This design was run with a modified .lib file in place of the original IHP SG13G2 PDK's. Gate delays, capacitances and power were changed (see the excerpt below), so these are not the results of the original IHP SG13G2. The PDK's .lef, .gds and wire RC files are unchanged.

$ cat src/rtl/gbe_tx_arbiter.sv
// gbe_tx_arbiter: round-robin, frame-granular arbiter sharing the gbe_udp
// application TX port between NUM_SRC sources. Forwards the granted source's
// byte stream with one register stage, truncates oversize frames and drains
// their tails, and inserts a fixed idle gap between frames.
module gbe_tx_arbiter #(
    parameter int unsigned NUM_SRC         = 4,
    parameter int unsigned MAX_FRAME_BYTES = 1472,
    parameter int unsigned GAP_CYCLES      = 2
) (
    input  logic                    app_clk,
    input  logic                    app_rst,
    input  logic                    arb_enable,
    input  logic [NUM_SRC-1:0]      src_req,
    input  logic [8*NUM_SRC-1:0]    src_data,
    input  logic [NUM_SRC-1:0]      src_dvld,
    input  logic [NUM_SRC-1:0]      src_eof,
    input  logic [32*NUM_SRC-1:0]   src_destip,
    input  logic [16*NUM_SRC-1:0]   src_destport,
    output logic [NUM_SRC-1:0]      src_gnt,
    output logic [NUM_SRC-1:0]      src_afull,
    output logic [7:0]              app_tx_data,
    output logic                    app_tx_dvld,
    output logic                    app_tx_eof,
    output logic [31:0]             app_tx_destip,
    output logic [15:0]             app_tx_destport,
    input  logic                    app_tx_afull,
    output logic [31:0]             frames_sent,
    output logic [15:0]             trunc_count,
    output logic                    busy
);

    localparam int unsigned SEL_W = (NUM_SRC > 1) ? $clog2(NUM_SRC) : 1;
    localparam int unsigned CNT_W = 12;
    localparam int unsigned GAP_W = 4;

    typedef enum logic [1:0] {
        ST_IDLE   = 2'd0,
        ST_ACTIVE = 2'd1,
        ST_DRAIN  = 2'd2,
        ST_GAP    = 2'd3
    } state_e;

    state_e               state_q, state_d;
    logic [SEL_W-1:0]     ptr_q, ptr_d;
    logic [SEL_W-1:0]     sel_q, sel_d;
    logic [NUM_SRC-1:0]   gnt_q, gnt_d;
    logic [7:0]           data_q, data_d;
    logic                 dvld_q, dvld_d;
    logic                 eof_q, eof_d;
    logic [31:0]          destip_q, destip_d;
    logic [15:0]          destport_q, destport_d;
    logic [CNT_W-1:0]     cnt_q, cnt_d;
    logic [GAP_W-1:0]     gap_q, gap_d;
    logic [31:0]          frames_q, frames_d;
    logic [15:0]          trunc_q, trunc_d;
    logic                 busy_q, busy_d;

    logic                 win_found;
    logic [SEL_W-1:0]     win_idx;
    logic [7:0]           cur_data;
    logic                 cur_dvld;
    logic                 cur_eof;
    logic [CNT_W-1:0]     cnt_nxt;

    assign cur_data = src_data[{sel_q, 3'b000} +: 8];
    assign cur_dvld = src_dvld[sel_q];
    assign cur_eof  = src_eof[sel_q];
    assign cnt_nxt  = cnt_q + CNT_W'(1);

    // Round-robin search: first requester strictly after the pointer, wrapping.
    always_comb begin : rr_search
        int unsigned cand;
        win_found = 1'b0;
        win_idx   = '0;
        cand      = 0;
        for (int unsigned k = 1; k <= NUM_SRC; k++) begin
            cand = 32'(ptr_q) + k;
            if (cand >= NUM_SRC) begin
                cand = cand - NUM_SRC;
            end
            if (!win_found && src_req[SEL_W'(cand)]) begin
                win_found = 1'b1;
                win_idx   = SEL_W'(cand);
            end
        end
    end

    // Next-state and registered-output logic for the grant/forward/drain/gap FSM.
    always_comb begin
        state_d    = state_q;
        ptr_d      = ptr_q;
        sel_d      = sel_q;
        gnt_d      = gnt_q;
        data_d     = data_q;
        dvld_d     = 1'b0;
        eof_d      = 1'b0;
        destip_d   = destip_q;
        destport_d = destport_q;
        cnt_d      = cnt_q;
        gap_d      = gap_q;
        frames_d   = frames_q;
        trunc_d    = trunc_q;

        unique case (state_q)
            ST_IDLE: begin
                if (arb_enable && win_found) begin
                    state_d    = ST_ACTIVE;
                    ptr_d      = win_idx;
                    sel_d      = win_idx;
                    gnt_d      = NUM_SRC'(1) << win_idx;
                    destip_d   = src_destip[{win_idx, 5'b00000} +: 32];
                    destport_d = src_destport[{win_idx, 4'b0000} +: 16];
                    cnt_d      = '0;
                end
            end
            ST_ACTIVE: begin
                if (cur_dvld) begin
                    data_d = cur_data;
                    dvld_d = 1'b1;
                    cnt_d  = cnt_nxt;
                    if (cur_eof) begin
                        eof_d    = 1'b1;
                        frames_d = frames_q + 32'd1;
                        gnt_d    = '0;
                        gap_d    = '0;
                        state_d  = ST_GAP;
                    end else if (cnt_nxt == CNT_W'(MAX_FRAME_BYTES)) begin
                        // Oversize frame: close it here, discard the tail in DRAIN.
                        eof_d    = 1'b1;
                        frames_d = frames_q + 32'd1;
                        if (trunc_q != 16'hFFFF) begin
                            trunc_d = trunc_q + 16'd1;
                        end
                        state_d  = ST_DRAIN;
                    end
                end
            end
            ST_DRAIN: begin
                if (cur_dvld && cur_eof) begin
                    gnt_d   = '0;
                    gap_d   = '0;
                    state_d = ST_GAP;
                end
            end
            ST_GAP: begin
                if (gap_q == GAP_W'(GAP_CYCLES - 1)) begin
                    state_d = ST_IDLE;
                end else begin
                    gap_d = gap_q + GAP_W'(1);
                end
            end
            default: begin
                state_d = ST_IDLE;
                gnt_d   = '0;
            end
        endcase

        busy_d = (state_d != ST_IDLE);
    end

    // State and output registers; async reset clears everything, pointer primed so source 0 wins first.
    always_ff @(posedge app_clk or posedge app_rst) begin
        if (app_rst) begin
            state_q    <= ST_IDLE;
            ptr_q      <= SEL_W'(NUM_SRC - 1);
            sel_q      <= '0;
            gnt_q      <= '0;
            data_q     <= '0;
            dvld_q     <= 1'b0;
            eof_q      <= 1'b0;
            destip_q   <= '0;
            destport_q <= '0;
            cnt_q      <= '0;
            gap_q      <= '0;
            frames_q   <= '0;
            trunc_q    <= '0;
            busy_q     <= 1'b0;
        end else begin
            state_q    <= state_d;
            ptr_q      <= ptr_d;
            sel_q      <= sel_d;
            gnt_q      <= gnt_d;
            data_q     <= data_d;
            dvld_q     <= dvld_d;
            eof_q      <= eof_d;
            destip_q   <= destip_d;
            destport_q <= destport_d;
            cnt_q      <= cnt_d;
            gap_q      <= gap_d;
            frames_q   <= frames_d;
            trunc_q    <= trunc_d;
            busy_q     <= busy_d;
        end
    end

    // Back-pressure: ungranted sources always held off; a draining source is never held off.
    always_comb begin
        src_afull = ~gnt_q | {NUM_SRC{app_tx_afull && (state_q != ST_DRAIN)}};
    end

    assign src_gnt         = gnt_q;
    assign app_tx_data     = data_q;
    assign app_tx_dvld     = dvld_q;
    assign app_tx_eof      = eof_q;
    assign app_tx_destip   = destip_q;
    assign app_tx_destport = destport_q;
    assign frames_sent     = frames_q;
    assign trunc_count     = trunc_q;
    assign busy            = busy_q;

endmodule

$ cat config.mk
export PLATFORM = ihp-sg13g2
export DESIGN_NAME = gbe_tx_arbiter
export DESIGN_NICKNAME = d
export VERILOG_FILES = /design/src/rtl/gbe_tx_arbiter.sv
export SDC_FILE = /design/constraint.sdc
export NUM_CORES = 1
export LEC_CHECK = 0
export ABC_AREA = 1
export BUFFER_PORTS_ARGS = -buffer_cell sg13g2_buf_2
export CORE_ASPECT_RATIO = 1.5
export CORE_UTILIZATION = 50
export DETAILED_ROUTE_END_ITERATION = 10
export GPL_ROUTABILITY_DRIVEN = 0
export GPL_TIMING_DRIVEN = 0
export LIB_FILES = /design/modified/sg13g2_stdcell_typ_1p20V_25C.lib
export PLACE_DENSITY_LB_ADDON = 0.08
export SETUP_SLACK_MARGIN = 0.4
export SYNTH_ARGS = -nofsm -noshare
export SYNTH_HDL_FRONTEND = slang
export SYNTH_SLANG_ARGS = --single-unit
$ cat constraint.sdc
create_clock -name app_clk -period 3.45 [get_ports app_clk]
set_input_delay 0.5175 -clock app_clk [delete_from_list [all_inputs] [get_ports app_clk]]
set_output_delay 0.5175 -clock app_clk [all_outputs]
set_load 0.05 [all_outputs]
$ cat ihp-sg13g2_excerpts/config.mk
# Some lines of ihp-sg13g2/config.mk
# The design's config.mk overrides what is set with ?=.
export DONT_USE_CELLS += \
sg13g2_lgcp_1 \
sg13g2_sighold \
sg13g2_slgcp_1 \
sg13g2_dfrbp_2
export CORE_MARGIN ?= 17.5
export PLACE_DENSITY ?= 0.65
export MIN_ROUTING_LAYER    ?= Metal2
export MAX_ROUTING_LAYER    ?= Metal5
$ cat ihp-sg13g2_excerpts/tech.lef
# Some lines of ihp-sg13g2/lef/sg13g2_tech.lef
LAYER Metal1
  TYPE ROUTING ;
  DIRECTION HORIZONTAL ;
  PITCH 0.42 ;
  WIDTH 0.16 ;
END Metal1
LAYER Metal2
  TYPE ROUTING ;
  DIRECTION VERTICAL ;
  PITCH 0.48 ;
  WIDTH 0.20 ;
END Metal2
LAYER Metal3
  TYPE ROUTING ;
  DIRECTION HORIZONTAL ;
  PITCH 0.42 ;
  WIDTH 0.20 ;
END Metal3
LAYER Metal4
  TYPE ROUTING ;
  DIRECTION VERTICAL ;
  PITCH 0.48 ;
  WIDTH 0.20 ;
END Metal4
LAYER Metal5
  TYPE ROUTING ;
  DIRECTION HORIZONTAL ;
  PITCH 0.42 ;
  WIDTH 0.20 ;
END Metal5
# Some lines of ihp-sg13g2/lef/sg13g2_stdcell.lef
SITE CoreSite
  CLASS CORE ;
  SIZE 0.48 BY 3.78 ;
END CoreSite
$ cat ihp-sg13g2_excerpts/setRC.tcl
# Some lines of ihp-sg13g2/setRC.tcl
# Resistance in kohm and capacitance in pF, per um of wire. Final timing uses extracted values instead.
set_layer_rc -layer Metal2 -resistance 2.53519E-03 -capacitance 1.69121E-04
set_layer_rc -layer Metal3 -resistance 1.54329E-03 -capacitance 1.82832E-04
set_layer_rc -layer Metal4 -resistance 6.31424E-04 -capacitance 1.66454E-04
set_layer_rc -layer Metal5 -resistance 6.84051E-04 -capacitance 8.57431E-05
set_wire_rc -signal -resistance 2.07259E-03 -capacitance 1.73072E-04
set_wire_rc -clock -resistance 2.48603E-03 -capacitance 1.44812E-04
$ cat ihp-sg13g2_excerpts/modified/cells.lib
/* Modified .lib (not the original IHP SG13G2 values) */
/* Excerpt of the modified library that the flow read. It holds, for a selection of cell families,
   the type with the most instances after synthesis of the first run. It also covers part of the
   worst setup path after synthesis of the first run. Delay tables are given for some arcs of that
   path, cut to the rows and columns near its slews and loads. The other tables are samples, cut to
   their first index points. Everything else is left out. */
/* /design/modified/sg13g2_stdcell_typ_1p20V_25C.lib (modified) */
library (sg13g2_stdcell_typ_1p20V_25C) {
  delay_model : table_lookup;
  capacitive_load_unit (1,pf);
  leakage_power_unit : "1pW";
  time_unit : "1ns";
  voltage_unit : "1V";
  nom_voltage : 1.2;
  power_lut_template (POWER_7x7ds1) {
    variable_1 : input_transition_time;
    variable_2 : total_output_net_capacitance;
  }
  lu_table_template (TIMING_DELAY_7x7ds1) {
    variable_1 : input_net_transition;
    variable_2 : total_output_net_capacitance;
  }
  power_lut_template (passive_POWER_7x1ds1) {
    variable_1 : input_transition_time;
  }
  cell (sg13g2_a21oi_1) {
    area : 9.072;
    cell_leakage_power : 138.517;
    pin (Y) {
      direction : "output";
      function : "!((A1*A2)+B1)";
      timing () {
        related_pin : "A1";
        timing_sense : negative_unate;
        timing_type : combinational;
        cell_rise (TIMING_DELAY_7x7ds1) {
          index_1 ("0.0186, 0.0966");
          index_2 ("0.001, 0.0234");
          values ( \
            "0.0525394, 0.200147", \
            "0.0813655, 0.236501" \
          );
        }
      }
    }
    pin (A1) {
      direction : "input";
      capacitance : 0.00388796;
    }
    pin (A2) {
      direction : "input";
      capacitance : 0.00393384;
    }
    pin (B1) {
      direction : "input";
      capacitance : 0.00371299;
    }
  }
  cell (sg13g2_and2_1) {
    area : 9.072;
    cell_leakage_power : 262.835;
    pin (X) {
      direction : "output";
      function : "(A*B)";
      timing () {
        related_pin : "A";
        timing_sense : positive_unate;
        timing_type : combinational;
        cell_fall (TIMING_DELAY_7x7ds1) {
          index_1 ("0.0186, 0.0966");
          index_2 ("0.001, 0.0234");
          values ( \
            "0.0575081, 0.114544", \
            "0.0917363, 0.150194" \
          );
        }
      }
    }
    pin (A) {
      direction : "input";
      capacitance : 0.00241543;
    }
    pin (B) {
      direction : "input";
      capacitance : 0.00240931;
    }
  }
  cell (sg13g2_buf_1) {
    area : 7.2576;
    cell_leakage_power : 113.627;
    pin (X) {
      direction : "output";
      function : "A";
      timing () {
        related_pin : "A";
        timing_sense : positive_unate;
        timing_type : combinational;
        cell_fall (TIMING_DELAY_7x7ds1) {
          index_1 ("0.0186, 0.0966, 0.174");
          index_2 ("0.001, 0.0234, 0.039, 0.0648");
          values ( \
            "0.0347809, 0.0712081, 0.0942308, 0.132111", \
            "0.0564177, 0.0938098, 0.116876, 0.154787", \
            "0.0695779, 0.107886, 0.131025, 0.169036" \
          );
        }
      }
    }
    pin (A) {
      direction : "input";
      capacitance : 0.00305558;
    }
  }
  cell (sg13g2_dfrbpq_1) {
    area : 48.9888;
    cell_leakage_power : 612.619;
    pin (Q) {
      direction : "output";
      function : "IQ";
      timing () {
        related_pin : "CLK";
        timing_sense : non_unate;
        timing_type : rising_edge;
        cell_rise (TIMING_DELAY_7x7ds1) {
          index_1 ("0.0186, 0.0966, 0.174");
          index_2 ("0.001, 0.0234");
          values ( \
            "0.126613, 0.17946", \
            "0.157045, 0.210359", \
            "0.177837, 0.231053" \
          );
        }
      }
    }
    pin (CLK) {
      direction : "input";
      capacitance : 0.00315744;
      internal_power () {
        rise_power (passive_POWER_7x1ds1) {
          index_1 ("0.0186, 0.0966, 0.174");
          values ( \
            "0.0110468, 0.0106605, 0.0106869" \
          );
        }
      }
    }
    pin (D) {
      direction : "input";
      capacitance : 0.00161837;
    }
    pin (RESET_B) {
      direction : "input";
      capacitance : 0.00579879;
    }
    ff (IQ,IQN) {
      clear : "RESET_B'";
      clocked_on : "CLK";
      next_state : "D";
    }
  }
  cell (sg13g2_inv_1) {
    area : 5.4432;
    cell_leakage_power : 85.6844;
    pin (Y) {
      direction : "output";
      function : "!(A)";
      timing () {
        related_pin : "A";
        timing_sense : negative_unate;
        timing_type : combinational;
        cell_fall (TIMING_DELAY_7x7ds1) {
          index_1 ("0.0186, 0.0966");
          index_2 ("0.001, 0.0234, 0.039");
          values ( \
            "0.0157082, 0.0569971, 0.0842203", \
            "0.0313505, 0.0931015, 0.122831" \
          );
        }
      }
    }
    pin (A) {
      direction : "input";
      capacitance : 0.00378503;
    }
  }
  cell (sg13g2_mux2_1) {
    area : 18.144;
    cell_leakage_power : 226.632;
    pin (X) {
      direction : "output";
      function : "(!S*A0)+(S*A1)";
      timing () {
        related_pin : "A0";
        timing_sense : positive_unate;
        timing_type : combinational;
        cell_rise (TIMING_DELAY_7x7ds1) {
          index_1 ("0.0186, 0.0966");
          index_2 ("0.001, 0.0234");
          values ( \
            "0.0793178, 0.150218", \
            "0.114972, 0.186207" \
          );
        }
      }
    }
    pin (A0) {
      direction : "input";
      capacitance : 0.00264152;
    }
    pin (A1) {
      direction : "input";
      capacitance : 0.00274038;
    }
    pin (S) {
      direction : "input";
      capacitance : 0.00479779;
    }
  }
  cell (sg13g2_nand2_1) {
    area : 7.2576;
    cell_leakage_power : 102.369;
    pin (Y) {
      direction : "output";
      function : "!(A*B)";
      timing () {
        related_pin : "A";
        timing_sense : negative_unate;
        timing_type : combinational;
        cell_rise (TIMING_DELAY_7x7ds1) {
          index_1 ("0.0186, 0.0966, 0.174");
          index_2 ("0.001, 0.0234");
          values ( \
            "0.0220365, 0.0842545", \
            "0.0423944, 0.125628", \
            "0.0525539, 0.158409" \
          );
        }
      }
      internal_power () {
        related_pin : "B";
        rise_power (POWER_7x7ds1) {
          index_1 ("0.0186, 0.0966");
          index_2 ("0.001, 0.0234, 0.039");
          values ( \
            "0.00111253, 0.00119667, 0.0011826", \
            "0.00102552, 0.00111903, 0.001122" \
          );
        }
      }
    }
    pin (A) {
      direction : "input";
      capacitance : 0.0032611;
    }
    pin (B) {
      direction : "input";
      capacitance : 0.00336528;
    }
  }
  cell (sg13g2_nor2_1) {
    area : 7.2576;
    cell_leakage_power : 89.5574;
    pin (Y) {
      direction : "output";
      function : "!(A+B)";
      internal_power () {
        related_pin : "B";
        rise_power (POWER_7x7ds1) {
          index_1 ("0.0186, 0.0966");
          index_2 ("0.001, 0.0234, 0.039");
          values ( \
            "0.00223291, 0.00265055, 0.00265306", \
            "0.00214952, 0.00239736, 0.00243286" \
          );
        }
      }
    }
    pin (A) {
      direction : "input";
      capacitance : 0.00304068;
    }
    pin (B) {
      direction : "input";
      capacitance : 0.00291906;
    }
  }
  cell (sg13g2_nor2b_1) {
    area : 9.072;
    pin (Y) {
      direction : "output";
      function : "!(A+!B_N)";
      timing () {
        related_pin : "B_N";
        timing_sense : positive_unate;
        timing_type : combinational;
        cell_rise (TIMING_DELAY_7x7ds1) {
          index_1 ("0.0186, 0.0966");
          index_2 ("0.001, 0.0234, 0.039");
          values ( \
            "0.061107, 0.172719, 0.249045", \
            "0.0896146, 0.201437, 0.277998" \
          );
        }
      }
    }
    pin (A) {
      direction : "input";
      capacitance : 0.00292348;
    }
    pin (B_N) {
      direction : "input";
      capacitance : 0.00226593;
    }
  }
  cell (sg13g2_o21ai_1) {
    area : 9.072;
    cell_leakage_power : 211.489;
    pin (Y) {
      direction : "output";
      function : "!((A1+A2)*B1)";
      timing () {
        related_pin : "A2";
        timing_sense : negative_unate;
        timing_type : combinational;
        cell_rise (TIMING_DELAY_7x7ds1) {
          index_1 ("0.0186, 0.0966");
          index_2 ("0.001, 0.0234, 0.039");
          values ( \
            "0.0438629, 0.162273, 0.242802", \
            "0.065923, 0.188994, 0.269787" \
          );
        }
      }
    }
    pin (A1) {
      direction : "input";
      capacitance : 0.00472017;
    }
    pin (A2) {
      direction : "input";
      capacitance : 0.00467684;
    }
    pin (B1) {
      direction : "input";
      capacitance : 0.00449348;
    }
  }
  cell (sg13g2_or4_1) {
    area : 14.5152;
    cell_leakage_power : 135.279;
    pin (X) {
      direction : "output";
      function : "(A+B+C+D)";
      timing () {
        related_pin : "A";
        timing_sense : positive_unate;
        timing_type : combinational;
        cell_rise (TIMING_DELAY_7x7ds1) {
          index_1 ("0.0186, 0.0966, 0.174");
          index_2 ("0.001, 0.0234, 0.039");
          values ( \
            "0.041881, 0.0850584, 0.112453", \
            "0.0685906, 0.111673, 0.139077", \
            "0.0870474, 0.130896, 0.1582" \
          );
        }
      }
    }
    pin (A) {
      direction : "input";
      capacitance : 0.00274312;
    }
    pin (B) {
      direction : "input";
      capacitance : 0.00264698;
    }
    pin (C) {
      direction : "input";
      capacitance : 0.00261225;
    }
    pin (D) {
      direction : "input";
      capacitance : 0.00252523;
    }
  }
  cell (sg13g2_xnor2_1) {
    area : 14.5152;
    cell_leakage_power : 200.61;
    pin (Y) {
      direction : "output";
      function : "!(A^B)";
      timing () {
        related_pin : "A";
        timing_sense : non_unate;
        timing_type : combinational;
        cell_rise (TIMING_DELAY_7x7ds1) {
          index_1 ("0.0186, 0.0966, 0.174");
          index_2 ("0.001, 0.0234, 0.039");
          values ( \
            "0.0456927, 0.156589, 0.232131", \
            "0.0688278, 0.18361, 0.259458", \
            "0.0831996, 0.206948, 0.283452" \
          );
        }
      }
    }
    pin (A) {
      direction : "input";
      capacitance : 0.00567801;
    }
    pin (B) {
      direction : "input";
      capacitance : 0.00513919;
    }
  }
}
The following results are with the modified .lib, not the original.
### Word level (Yosys, flattened, before mapping)

Index checks and enable logic that the tools add are counted.

* bits of input ports: 240
* register bits: 133
* bits in latches: 0
* memories: 0
* RAM bits: 0
* bits in read-only memories: 0
* output and inout port bits: 115

* multipliers: 0
* divide/modulo/power cells: 0
* add/sub/neg operators: 12
* $lt $le $gt $ge: 9
* reduce and logical (&&, ||, !) cells: 22
* multiplexer cells: 49
* shift-type cells: 4
* equal/unequal tests: 12
* bitwise gates (word level): 3

Operators with widths (count)
* $shiftx 128x8->32: 1
* $mux 32: 2
* $shiftx 64x7->16: 1
* $add 32x1->32 const B: 1
* $shiftx 32x6->8: 1
* $mux 2: 14
* $mux 12: 2
* $pmux 12 s2: 1
* $pmux 4 s3: 2
* $mux 4: 5
* $add 16x1->16 const B: 1
* $mux 1: 16
* $ne 16x16->1 const B: 1
* $lt 2x3->1 const B: 5
* $reduce_and 5->1: 3
* $add 12x1->12 const B: 1
* $bmux 1 s2: 6
* $eq 12x11->1 const B: 1
* $ne 2x2->1 const B: 6
* $ge 3x3->1 const B: 3
* $pmux 2 s4: 1
* $sub 2x1->2 const B: 4
* $add 2x2->3 const B: 2
* $logic_and 1x1->1: 6
* 17 further kinds: 25

### Logic depth before layout (Yosys ltp)

Gate-level depths: netlist of the first run.

* word-level depth: 19
* depth in mapped cells: 20
* depth with buffers taken out: 16

### Least setup slack after synthesis of the first run

OpenSTA, ideal clock, no wires.

* kind: input to register
* start: input src_req[3]
* end: register destip_q[10], in the netlist app_tx_destip[10]
* setup time: 0.097 ns
* data required time: 3.353 ns
* stages: 17
* arrival time: 1.537 ns
* setup slack: 1.816 ns
* cells stage by stage: inv_1 > o21ai_1 > nor2b_1 > nor2b_1 > nand2_1 > nor2_1 > nor3_1 > nor2_1 > nor2_1 > buf_2 > nor2_1 > buf_1 > buf_1 > buf_1 > and2_1 > nor4_1 > nor2_1

* longest elaborated chain between the ends: 14

Ends and longest elaborated chain
* start: declaration: RTL line 13 `input logic [NUM_SRC-1:0] src_req,`
* parallel branches: the longest is 14 deep, another holds $bmux 1 s2
* end signal: assignment: RTL line 186 `destip_q <= destip_d;`
* end: declaration: RTL line 50 `logic [31:0] destip_q, destip_d;`

Parallel ways; which one is timed is not known. The select of a mux whose other input is x is not followed.
A chain may end at the register's enable or synchronous reset.

### Final worst setup path of the first run

* start: register ptr_q[0]
* end: register destip_q[16], in the netlist app_tx_destip[16]

* longest elaborated chain between the ends: 17

Ends and longest elaborated chain
* start: declaration: RTL line 44 `logic [SEL_W-1:0] ptr_q, ptr_d;`
* start signal: assignment: RTL line 165 `ptr_q <= SEL_W'(NUM_SRC - 1);`
* start signal: assignment: RTL line 180 `ptr_q <= ptr_d;`
* parallel branches: the longest is 17 deep, another holds $add 2x1->3

Parallel ways; which one is timed is not known. The select of a mux whose other input is x is not followed.

### The excerpt's cells in the synthesized netlist of the first run

Instances and area
* nand2_1: count 152, area of all instances 1103.2 um^2
* nor2_1: count 147, area of all instances 1066.9 um^2
* dfrbpq_1: count 133, area of all instances 6515.5 um^2
* inv_1: count 112, area of all instances 609.6 um^2
* o21ai_1: count 71, area of all instances 644.1 um^2
* nor2b_1: count 60, area of all instances 544.3 um^2
* a21oi_1: count 55, area of all instances 499.0 um^2
* xnor2_1: count 31, area of all instances 450.0 um^2
* buf_1: count 29, area of all instances 210.5 um^2
* and2_1: count 25, area of all instances 226.8 um^2
* mux2_1: count 8, area of all instances 145.2 um^2
* or4_1: count 3, area of all instances 43.5 um^2
* types not in the excerpt (20): count 189, area of all instances 1959.4 um^2
* all cells: count 1015, area of all instances 14017.9 um^2

### Slew, load and delay along the worst setup path after synthesis of the first run

OpenSTA, ideal clock, no wires.

* kind: input to register
* arrival at the input port: 0.5175 ns

Arcs
* inv_1: pins A to Y, edge in and out rise to fall, input transition 0.0000 ns, load capacitance 0.0088 pF, cell delay 0.0247 ns, output arrival 0.5422 ns
* o21ai_1: pins A2 to Y, edge in and out fall to rise, input transition 0.0234 ns, load capacitance 0.0053 pF, cell delay 0.0679 ns, output arrival 0.6101 ns
* nor2b_1: pins B_N to Y, edge in and out rise to rise, input transition 0.0668 ns, load capacitance 0.0060 pF, cell delay 0.1035 ns, output arrival 0.7136 ns
* nor2b_1: pins A to Y, edge in and out rise to fall, input transition 0.0585 ns, load capacitance 0.0093 pF, cell delay 0.0481 ns, output arrival 0.7618 ns
* nand2_1: pins A to Y, edge in and out fall to rise, input transition 0.0365 ns, load capacitance 0.0063 pF, cell delay 0.0425 ns, output arrival 0.8043 ns
* nor2_1: pins B to Y, edge in and out rise to fall, input transition 0.0391 ns, load capacitance 0.0028 pF, cell delay 0.0274 ns, output arrival 0.8317 ns
* nor3_1: pins C to Y, edge in and out fall to rise, input transition 0.0192 ns, load capacitance 0.0030 pF, cell delay 0.0621 ns, output arrival 0.8938 ns
* nor2_1: pins B to Y, edge in and out rise to fall, input transition 0.0661 ns, load capacitance 0.0028 pF, cell delay 0.0343 ns, output arrival 0.9281 ns
* nor2_1: pins B to Y, edge in and out fall to rise, input transition 0.0220 ns, load capacitance 0.0036 pF, cell delay 0.0441 ns, output arrival 0.9722 ns
* buf_2: pins A to X, edge in and out rise to rise, input transition 0.0415 ns, load capacitance 0.0292 pF, cell delay 0.0729 ns, output arrival 1.0451 ns
* nor2_1: pins B to Y, edge in and out rise to fall, input transition 0.0464 ns, load capacitance 0.0030 pF, cell delay 0.0297 ns, output arrival 1.0749 ns
* buf_1: pins A to X, edge in and out fall to fall, input transition 0.0284 ns, load capacitance 0.0121 pF, cell delay 0.0555 ns, output arrival 1.1304 ns
* buf_1: pins A to X, edge in and out fall to fall, input transition 0.0309 ns, load capacitance 0.0319 pF, cell delay 0.0874 ns, output arrival 1.2178 ns
* buf_1: pins A to X, edge in and out fall to fall, input transition 0.0695 ns, load capacitance 0.0241 pF, cell delay 0.0870 ns, output arrival 1.3048 ns
* and2_1: pins A to X, edge in and out fall to fall, input transition 0.0544 ns, load capacitance 0.0030 pF, cell delay 0.0784 ns, output arrival 1.3832 ns
* nor4_1: pins B to Y, edge in and out fall to rise, input transition 0.0222 ns, load capacitance 0.0030 pF, cell delay 0.1155 ns, output arrival 1.4987 ns
* nor2_1: pins B to Y, edge in and out rise to fall, input transition 0.0971 ns, load capacitance 0.0016 pF, cell delay 0.0386 ns, output arrival 1.5373 ns

* arrival time: 1.5373 ns
* data required time: 3.3534 ns
* setup slack: 1.8161 ns

The following results are with the modified .lib, not the original.
==> metrics, run 1 <==
status finished, violations left; failing checks fanout limit; largest net degree at the start of global routing 17; Worst Hold Class reg2reg; simple-gate share of the synthesized area 32.1%; Setup Viol. Count Final 0; XOR/XNOR Fraction of Synth Area 3.83%; first-pass GRT wire length 58700 um; vias per inst 5.52; Initial Utilization 51.3%; Comb power frac 41.9%; Rows 53; Skew-Pair Late Insertion Delay 0.26 ns; Avg Synthesized Cell Area 13.8 um2; Worst VDD drop 6.38 mV; share of layout cells above drive strength 1 30.6%; clk root buf buf_8; #FFs+latches synth 133; Seq/Total Area, Yosys 46.5%; net switching power 3.34 mW; Layout fillers 1436; CP Capture Type flip-flop; die area 41200 um2; clk slew on worst S/H paths 0.02 ns; drt first pass iters 5; Setup Crit Path Kind reg2reg; Antenna Cells 0; clock sinks 133; drc violations 0; combinational family with the most area after synthesis simple AND/OR/NAND/NOR gates; RSZ-0062 raised after global routing false; drt initial violations 492; Tot GR Track Use 12.7%; Chip Height 240 um; relative slew slack 89.3%; CTS tree built; crit share post-route 57.1%; top cell type's share of synthesized area 46.5%; worst slew pin tran 0.270 ns; post-synthesis compound-gate area fraction 8.87%; count of cell types in the netlist 32; clock skew 0.0160 ns; H-tree depth 5; syn_nets 1255; via count 8207; Post-Route WL 39800 um; Hold Buf Count CTS 0; Final HPWL DP 33000 um; MaxCap Viol Count 0; multiplexer area fraction after synthesis 1.04%; Critical Path AT 2.13 ns; top cells by area, synth dfrbpq_1 46%, nand2_1 7.9%, nor2_1 7.6%; fmax 507 MHz; Post-synth top cells 152 x nand2_1, 147 x nor2_1, 133 x dfrbpq_1, 112 x inv_1, 71 x o21ai_1; final net count 1725; critical path peak fanout 8; max-fanout violation count 1; Num CTS Buffers 49; Max Root-Sink Buffers 3; Power Dens Cells 429 nW/um2; reg2reg path depth 23; RR Startpoint ptr_q[0]; most common cell in the netlist nand2_1; number of gates resized after CTS 0; Ports 355; vias in the first global route 8424; Setup crit start ptr_q[0]; post-synthesis cell area 14000 um2; Routed WL per cell 26.8 um; fin. max-slew vios 0; R2R setup slack 1.48 ns; Core Footprint 27300 um2; CP endpoint app_tx_destip[16]; chip width 172 um; FF-to-FF End app_tx_destip[16]; Fin. Hold Viols 0; yosys warns 1; Antenna Nets Post-Route 0; clock share of power 23.0%; Syn-to-layout area delta 37.3%; Tmin final 1.97 ns; total power 8.26 mW; dominant cell type by area after synthesis dfrbpq_1; initial antenna violation count 0; switching portion of total power 40.5%; Tapcells 0; gr ovfl total 0; Worst setup SP type flip-flop; setup TNS 0 ns; Crit path required time 3.61 ns; sequential share of power 35.1%; Pint 4.92 mW; postcts setup bufs 0; Synth Flop Type dfrbpq_1; leakage 895 nW; Post-Syn Instances 1015; IO Port Bufs 354
worst max-delay path, cell delays in order, from the launching register on:
cell and delay (ns):
dfrbpq_1 0.14, buf_4 0.05, buf_1 0.11, inv_1 0.08
nand2_1 0.05, o21ai_1 0.05, nor2_1 0.10, inv_1 0.05
nand2_1 0.05, nor2_1 0.03, nor3_1 0.07, nor2_1 0.04
nor2_1 0.05, buf_2 0.06, buf_1 0.13, nor2_1 0.05
buf_1 0.08, buf_1 0.07, buf_1 0.10, buf_1 0.09
buf_1 0.11, and2_1 0.10, nor4_1 0.16, nor2_1 0.05
layout make-up:
type	instances	area [um2]	area share, %
buffer	50	437	2.27
clock buffer	54	1550	8.05
inverter	117	646	3.36
multi-input combinational	715	6420	33.3
sequential	133	6520	33.8
timing repair buffer	419	3680	19.1
registers in the layout, indices dropped and copies added, names as in the netlist:
signal,count
app_tx_destip,32
state_q,2
app_tx_data,8
cnt_q,12
busy,1
gap_q,4
app_tx_dvld,1
sel_q,2
trunc_count,16
app_tx_destport,16
src_gnt,4
ptr_q,2
app_tx_eof,1
frames_sent,32
power by group through the flow:
stage / combinational (mW) / clock, mW / sequential (mW)
after global routing: 3.77 / 2.00 / 2.94
after floorplan: 1.70 / 0 / 3.46
final: 3.46 / 1.90 / 2.90
after global placement: 3.20 / 0 / 2.91
after CTS: 3.44 / 1.92 / 2.90
after detailed placement: 3.44 / 0 / 2.90
metrics by stage:
stage	utilization [%]	worst slack (ns)	cells	instance area [um2]	hold slack (ns)
after floorplan	-	0.782	1015	14000	0.232
after global placement	63.1	0.0771	1369	17200	0.231
after detailed placement	64.8	1.29	1434	17700	0.234
after CTS	70.5	1.52	1488	19300	0.240
after global routing	70.5	1.29	1488	19300	0.254
final	70.5	1.48	1488	19300	0.234
per-layer routing:
metal / track usage, % / wire (um) / up-vias
Metal1: - / - / 4314
Metal2: 31.0 / 20700 / 3717
Metal3: 20.5 / 18000 / 176
Metal4: 0.223 / 1110 / 0
Metal5: 0 / 0 / -
worst min-delay path by stage:
stage	depth (start not counted)	endpoint	startpoint	slack (ns)
after CTS	1	frames_sent[3]	frames_sent[3]	0.24
final	1	frames_sent[3]	frames_sent[3]	0.23
after global routing	1	frames_sent[29]	frames_sent[29]	0.25
after detailed placement	1	frames_sent[29]	frames_sent[29]	0.23
after floorplan	2	cnt_q[2]	cnt_q[2]	0.23
after global placement	1	frames_sent[3]	frames_sent[3]	0.23
kinds of logic (layout without fill, tap and decap cells):
kind of cell / count (synthesis) / count (layout)
mux: 8 / 8
buf+inv: 167 / 640
xor+xnor: 37 / 37
flops: 133 / 133
simple gates: 536 / 536
compound gates: 134 / 134
layout by cell type (no fill, tap or decap), types with 55 or more instances in the layout:
cell type,instances
inv_1,112
buf_2,375
buf_1,94
dfrbpq_1,133
a21oi_1,55
nand3_1,60
nor2_1,147
o21ai_1,71
nand2_1,152
nor2b_1,60
Note: power is estimated with default switching activity, not from simulation.
==> run 2, diff against run 1 <==
Settings changed: ABC_AREA 1 to 0, CORE_UTILIZATION 50 to 49.
Clock period 3.45 ns to 2 ns, I/O delays scaled along.
The following results are with the modified .lib, not the original.
==> metrics, run 2 <==
DP Cell Count 1112 (-22%); gr ovfl total 0 (unchanged); Power Dens Cells 668 nW/um2 (+56%); Post-synth top cells 133 x dfrbpq_1, 67 x o21ai_1, 58 x mux2_1, 57 x a21oi_1, 55 x and2_1; Tmin final 1.47 ns (-0.501 ns); most used cell, CP buf_1; Worst setup SP type flip-flop; Core Footprint 25400 um2 (-7.2%); Setup Crit Path Kind reg2reg; final core occ 71.3% (+0.84 points); crit share post-route 73.5% (+16 points); Num CTS Buffers 49 (unchanged); critical path peak fanout 8 (unchanged); clock skew 0.0122 ns (-0.00379 ns); worst slew pin tran 0.321 ns (+0.0513 ns); fmax 680 MHz (+34%); Worst Hold Class reg2reg; Routed WL per cell 30.8 um (+15%); Post-Syn Instances 694 (-32%); commonest non-fill, non-tap cell in the layout buf_2; Syn-to-layout area delta 41.5%; Layout Cells excl Fill 1172 (-21%); Avg Synthesized Cell Area 18.4 um2 (+33%); Tapcells 0 (unchanged); fin. max-slew vios 0 (unchanged); leakage 853 nW (-4.7%); Hold Buf Count CTS 0 (unchanged); slowest CP cell dfrbpq_1; CP endpoint app_tx_destip[23]; status finished, violations left; Metal4 Resource Use GR 0.457% (+0.23 points); clk slew on worst S/H paths 0.02 ns (about the same); first-pass GRT wire length 53800 um (-8.4%); share of layout cells above drive strength 1 37.0% (+6.5 points); most common cell in the netlist dfrbpq_1; #FFs+latches synth 133 (unchanged); grt Metal2 use 30.8% (-0.26 points); Ports 355 (unchanged); Fin. Hold Viols 0 (unchanged); Setup crit start ptr_q[0]; chip width 167 um (-2.8%); Setup Viol. Count Final 0 (unchanged); Post-Route WL 36000 um (-9.5%); Metal3 Resource Use GR 19.8% (-0.69 points); initial antenna violation count 0 (unchanged); RR Startpoint ptr_q[0]; FF-to-FF End app_tx_destip[23]; clk root buf buf_8; drt first pass iters 5 (unchanged); relative slew slack 87.2% (-2.0 points); worst hold start trunc_count[7]; R2R setup slack 0.53 ns (-0.95 ns); Tot GR Track Use 12.4% (-0.28 points); vias per inst 5.89 (+6.9%); Place WS 0.121 ns (-1.17 ns); reg2reg path depth 12 (-48%); IO Port Bufs 354 (unchanged); yosys warns 1 (unchanged); CP peak stage delay 0.15 ns (about the same); post-synthesis cell area 12800 um2 (-8.8%); dominant cell type by area after synthesis dfrbpq_1; crit-path cells and2_1, nand3b_1, a21oi_1, buf_1, buf_2, buf_1, buf_2, inv_2, buf_1, buf_1, a21oi_1, o21ai_1; syn_nets 934 (-26%); top cells by area, synth dfrbpq_1 51%, mux2_1 8.2%, o21ai_1 4.8%; drc violations 0 (unchanged); max-fanout violation count 1 (unchanged); Critical Path AT 1.62 ns (-0.51 ns); count of cell types in the netlist 32 (unchanged); Rows 51 (-3.8%); setup ws final 0.530 ns (-0.949 ns); failing checks fanout limit; setup TNS 0 ns (unchanged); Initial Utilization 50.4% (-0.91 points); RSZ-0062 raised after global routing false; MaxCap Viol Count 0 (unchanged); Crit path required time 2.15 ns (-1.46 ns); via count 6908 (-16%); final net count 1409 (-18%); Max Root-Sink Buffers 3 (unchanged); top cell type's share of synthesized area 51.0% (+4.5 points); Seq/Total Area, Yosys 51.0% (+4.5 points); largest net degree at the start of global routing 17 (unchanged); CTS tree built; Chip Height 233 um (-3.0%); CP Capture Type flip-flop; Skew-Pair Late Insertion Delay 0.26 ns (about the same); Antenna Nets Post-Route 0 (unchanged); die area 38900 um2 (-5.8%); clock sinks 133 (unchanged); GRT Max-Usage Layer Metal2; H-tree depth 5 (unchanged); Synth Flop Type dfrbpq_1; Worst VDD drop 8.83 mV (+38%); vias in the first global route 7364 (-13%); Antenna Cells 0 (unchanged); commonest cells after routing, fill and taps aside 367 x buf_2, 133 x dfrbpq_1, 108 x buf_1; drt initial violations 356 (-28%); Final HPWL DP 29500 um (-11%)
==> run 2: kinds of logic after synthesis <==
family / synth area share (%)
AND/OR/NAND/NOR: 14.5
flip-flops: 51.0
buffers and inverters: 3.35
XOR/XNOR: 6.36
AO/OA/AOI/OAI: 13.6
multiplexers: 11.2
==> run 2: what timing repair did <==
action                                  4_1_cts  5_1_grt
pin swaps                                     1        2
setup buffers                                 2        4
endpoints found under the setup margin       32       31
gates resized for setup                       3        6
==> run 2: cell type report <==
cell class / count / area (um2)
inverters: 11 / 68.9
clock buffers: 54 / 1550
fillers: 1197 / 7270
flip-flops and latches: 133 / 6520
multi-input cells: 502 / 5850
plain buffers: 48 / 367
repair buffers: 424 / 3730
==> run 2: routing by layer <==
metal	wire (um)	share of wire, %	vias up
Metal5	0	0	-
Metal4	1320	3.7	0
Metal3	16600	46	150
Metal2	18100	50	3188
Metal1	-	-	3570
==> run 2: power by group <==
group / switching, mW / total (mW) / internal, mW
registers: 0.315 / 4.92 / 4.60
logic: 2.65 / 3.87 / 1.23
clock network: 1.16 / 3.29 / 2.12
==> run 2: stage by stage <==
stage,area [um2],power [mW],hold slack (ns)
after floorplan,12800,7.47,0.220
after global placement,16000,8.60,0.221
after detailed placement,16500,8.79,0.231
after CTS,18000,12.1,0.208
after global routing,18100,12.6,0.194
final,18100,12.1,0.232
==> run 2: how the worst min path moves through the flow <==
stage	endpoint	slack [ns]	depth (start not counted)
5_1_grt	app_tx_destip[21]	0.19	3
3_3_place_gp	frames_sent[31]	0.22	1
6_report	trunc_count[7]	0.23	1
2_1_floorplan	cnt_q[8]	0.22	1
4_1_cts	app_tx_destip[24]	0.21	3
3_5_place_dp	frames_sent[18]	0.23	1
==> run 2: worst max-delay path: cells and delay by family (launching register included) <==
family                 cells  cell delay, ns
DFF                        1            0.15
and+or+nand+nor            2            0.21
AOI/OAI and AO/OA          3            0.33
buffers and inverters      7            0.69
==> run 3, diff against run 2 <==
Clock period 2 ns to 1.39 ns, I/O delays scaled along.
The following results are with the modified .lib, not the original.
==> metrics, run 3 (same netlist as run 2, synthesis figures left out) <==
setup TNS 0 ns (unchanged); Max Root-Sink Buffers 3 (unchanged); FF-to-FF End trunc_count[7]; gr ovfl total 0 (unchanged); worst hold start src_destip[57]; clock share of power 24.0% (-3.2 points); reg2reg path depth 11 (-1); die area 38900 um2 (unchanged); Initial Utilization 50.4% (unchanged); Core Footprint 25400 um2 (unchanged); Rows 51 (unchanged); DP Cell Count 1112 (unchanged); final core occ 83.0% (+12 points); Final HPWL DP 28800 um (-2.5%); CP peak stage delay 0.23 ns (+0.08 ns); MaxCap Viol Count 0 (unchanged); R2R setup slack 0.10 ns (-0.43 ns); Worst VDD drop 15.5 mV (+75%); chip width 167 um (unchanged); worst slew pin tran 0.235 ns (-0.0855 ns); Fin. Hold Viols 0 (unchanged); switching portion of total power 33.6% (-0.56 points); Pint 13.3 mW (+67%); drc violations 0 (unchanged); Setup Viol. Count Final 0 (unchanged); share of layout cells above drive strength 1 49.7% (+13 points); RSZ-0062 raised after global routing true; largest net degree at the start of global routing 17 (unchanged); via count 7389 (+7.0%); Tot GR Track Use 13.0% (+0.56 points); crit-path cells buf_1, buf_8, buf_16, mux4_1, buf_4, buf_4, buf_8, nor4_2, buf_2, nand4_1, xnor2_1; hold slack final 0.124 ns (-0.108 ns); Syn-to-layout area delta 64.6%; Power Dens Cells 949 nW/um2 (+42%); DRT Metal2 WL 20800 um (+15%); CP Capture Type flip-flop; Worst Hold Class in2reg; Tapcells 0 (unchanged); critical path peak fanout 7 (-1); hold path cells 3 (+2); Antenna Nets Post-Route 0 (unchanged); Ports 355 (unchanged); clock sinks 133 (unchanged); clk root buf buf_8; commonest non-fill, non-tap cell in the layout buf_2; fmax 777 MHz (+14%); Endpoint, Worst Hold app_tx_destip[25]; status finished, violations left; Final Cell Area 21000 um2 (+16%); Critical Path AT 1.44 ns (-0.18 ns); Worst setup SP type flip-flop; drt first pass iters 5 (unchanged); sequential share of power 35.7% (-5.0 points); drt initial violations 437 (+23%); relative slew slack 90.6% (+3.4 points); max-fanout violation count 1 (unchanged); H-tree depth 5 (unchanged); final net count 1503 (+6.7%); leakage 663 nW (-22%); crit share post-route 92.6% (+19 points); vias in the first global route 7712 (+4.7%); vias per inst 5.81 (-1.4%); RR Startpoint sel_q[0]; Layout Cells excl Fill 1272 (+8.5%); fin. max-slew vios 0 (unchanged); clock skew 0.00793 ns (-0.00431 ns); first-pass GRT wire length 56200 um (+4.5%); CTS tree built; Antenna Cells 0 (unchanged); failing checks fanout limit; Chip Height 233 um (unchanged); Routed WL per cell 30.7 um (about the same); slowest CP cell mux4_1; IO Port Bufs 354 (unchanged); clk slew on worst S/H paths 0.02 ns (about the same); Metal4 WL post-DR 1150 um (-13%); Tmin final 1.29 ns (-0.183 ns); initial antenna violation count 0 (unchanged); Setup Crit Path Kind reg2reg; Comb power frac 40.3% (+8.2 points); Skew-Pair Late Insertion Delay 0.26 ns (about the same); Crit path required time 1.55 ns (-0.60 ns); Num CTS Buffers 49 (unchanged); Metal3 WL post-DR 17100 um (+3.0%); net switching power 6.71 mW (+63%); commonest cells after routing, fill and taps aside 398 x buf_2, 111 x dfrbpq_1, 93 x buf_1; Placed Area 16700 um2 (+1.2%); Post-Route WL 39100 um (+8.4%)
==> run 3: cell count changes in the layout (fill, tap and decap cells not counted), sizes merged <==
cell  before  now
buf      526  626
==> run 3: how the worst max path moves through the flow <==
stage | startpoint | endpoint | slack (ns) | cells after the start
after global placement | src_dvld[2] | trunc_count[12] | -0.02 | 9
after global routing | sel_q[0] | frames_sent[23] | -0.003 | 11
after floorplan | src_dvld[2] | trunc_count[12] | 0.17 | 8
after CTS | sel_q[0] | frames_sent[31] | 0.15 | 10
after detailed placement | src_req[1] | app_tx_destport[11] | -0.31 | 13
final | sel_q[0] | trunc_count[7] | 0.10 | 11
==> run 3: per-stage QoR <==
step | setup WS, ns | total power [mW]
2_1_floorplan | 0.167 | 10.9
3_3_place_gp | -0.0166 | 12.5
3_5_place_dp | -0.306 | 12.8
4_1_cts | 0.148 | 19.3
5_1_grt | -0.00315 | 20.7
6_report | 0.103 | 20.0
==> run 3: area by class of cell <==
class                           count  area [um2]
Sequential cell                   133        6560
Multi-Input combinational cell    502        6130
Timing Repair Buffer              518        5790
Fill cell                         885        4320
Clock buffer                       60        1590
Buffer                             48         831
Inverter                           11         129
==> run 3: timing repair <==
action | in CTS | in global routing
setup endpoints to repair | 135 | 133
resized for setup | 206 | 67
pin swaps | 65 | 54
setup buffers | 74 | 26
hold buffers | 0 | 0
==> run 3: critical path: cells and delay by family, from the launching register on <==
family / cells / cell delay, ns
flip-flops: 1 / 0.16
AND/OR/NAND/NOR: 2 / 0.26
XOR/XNOR: 1 / 0.11
multiplexers: 1 / 0.23
buffers and inverters: 7 / 0.43
==> run 3: power groups by stage <==
stage | Clock [mW] | Sequential, mW | Combinational, mW
2_1_floorplan | 0 | 8.36 | 2.58
3_3_place_gp | 0 | 7.10 | 5.42
3_5_place_dp | 0 | 7.10 | 5.72
4_1_cts | 4.80 | 7.11 | 7.37
5_1_grt | 5.00 | 7.19 | 8.49
6_report | 4.79 | 7.13 | 8.04
==> run 3: routing by layer <==
metal / up-vias / global-route usage, % / share of wire [%]
Metal3: 171 / 20.0 / 44
Metal2: 3443 / 33.4 / 53
Metal4: 0 / 0.234 / 2.9
Metal1: 3775 / - / -
Metal5: - / 0 / 0
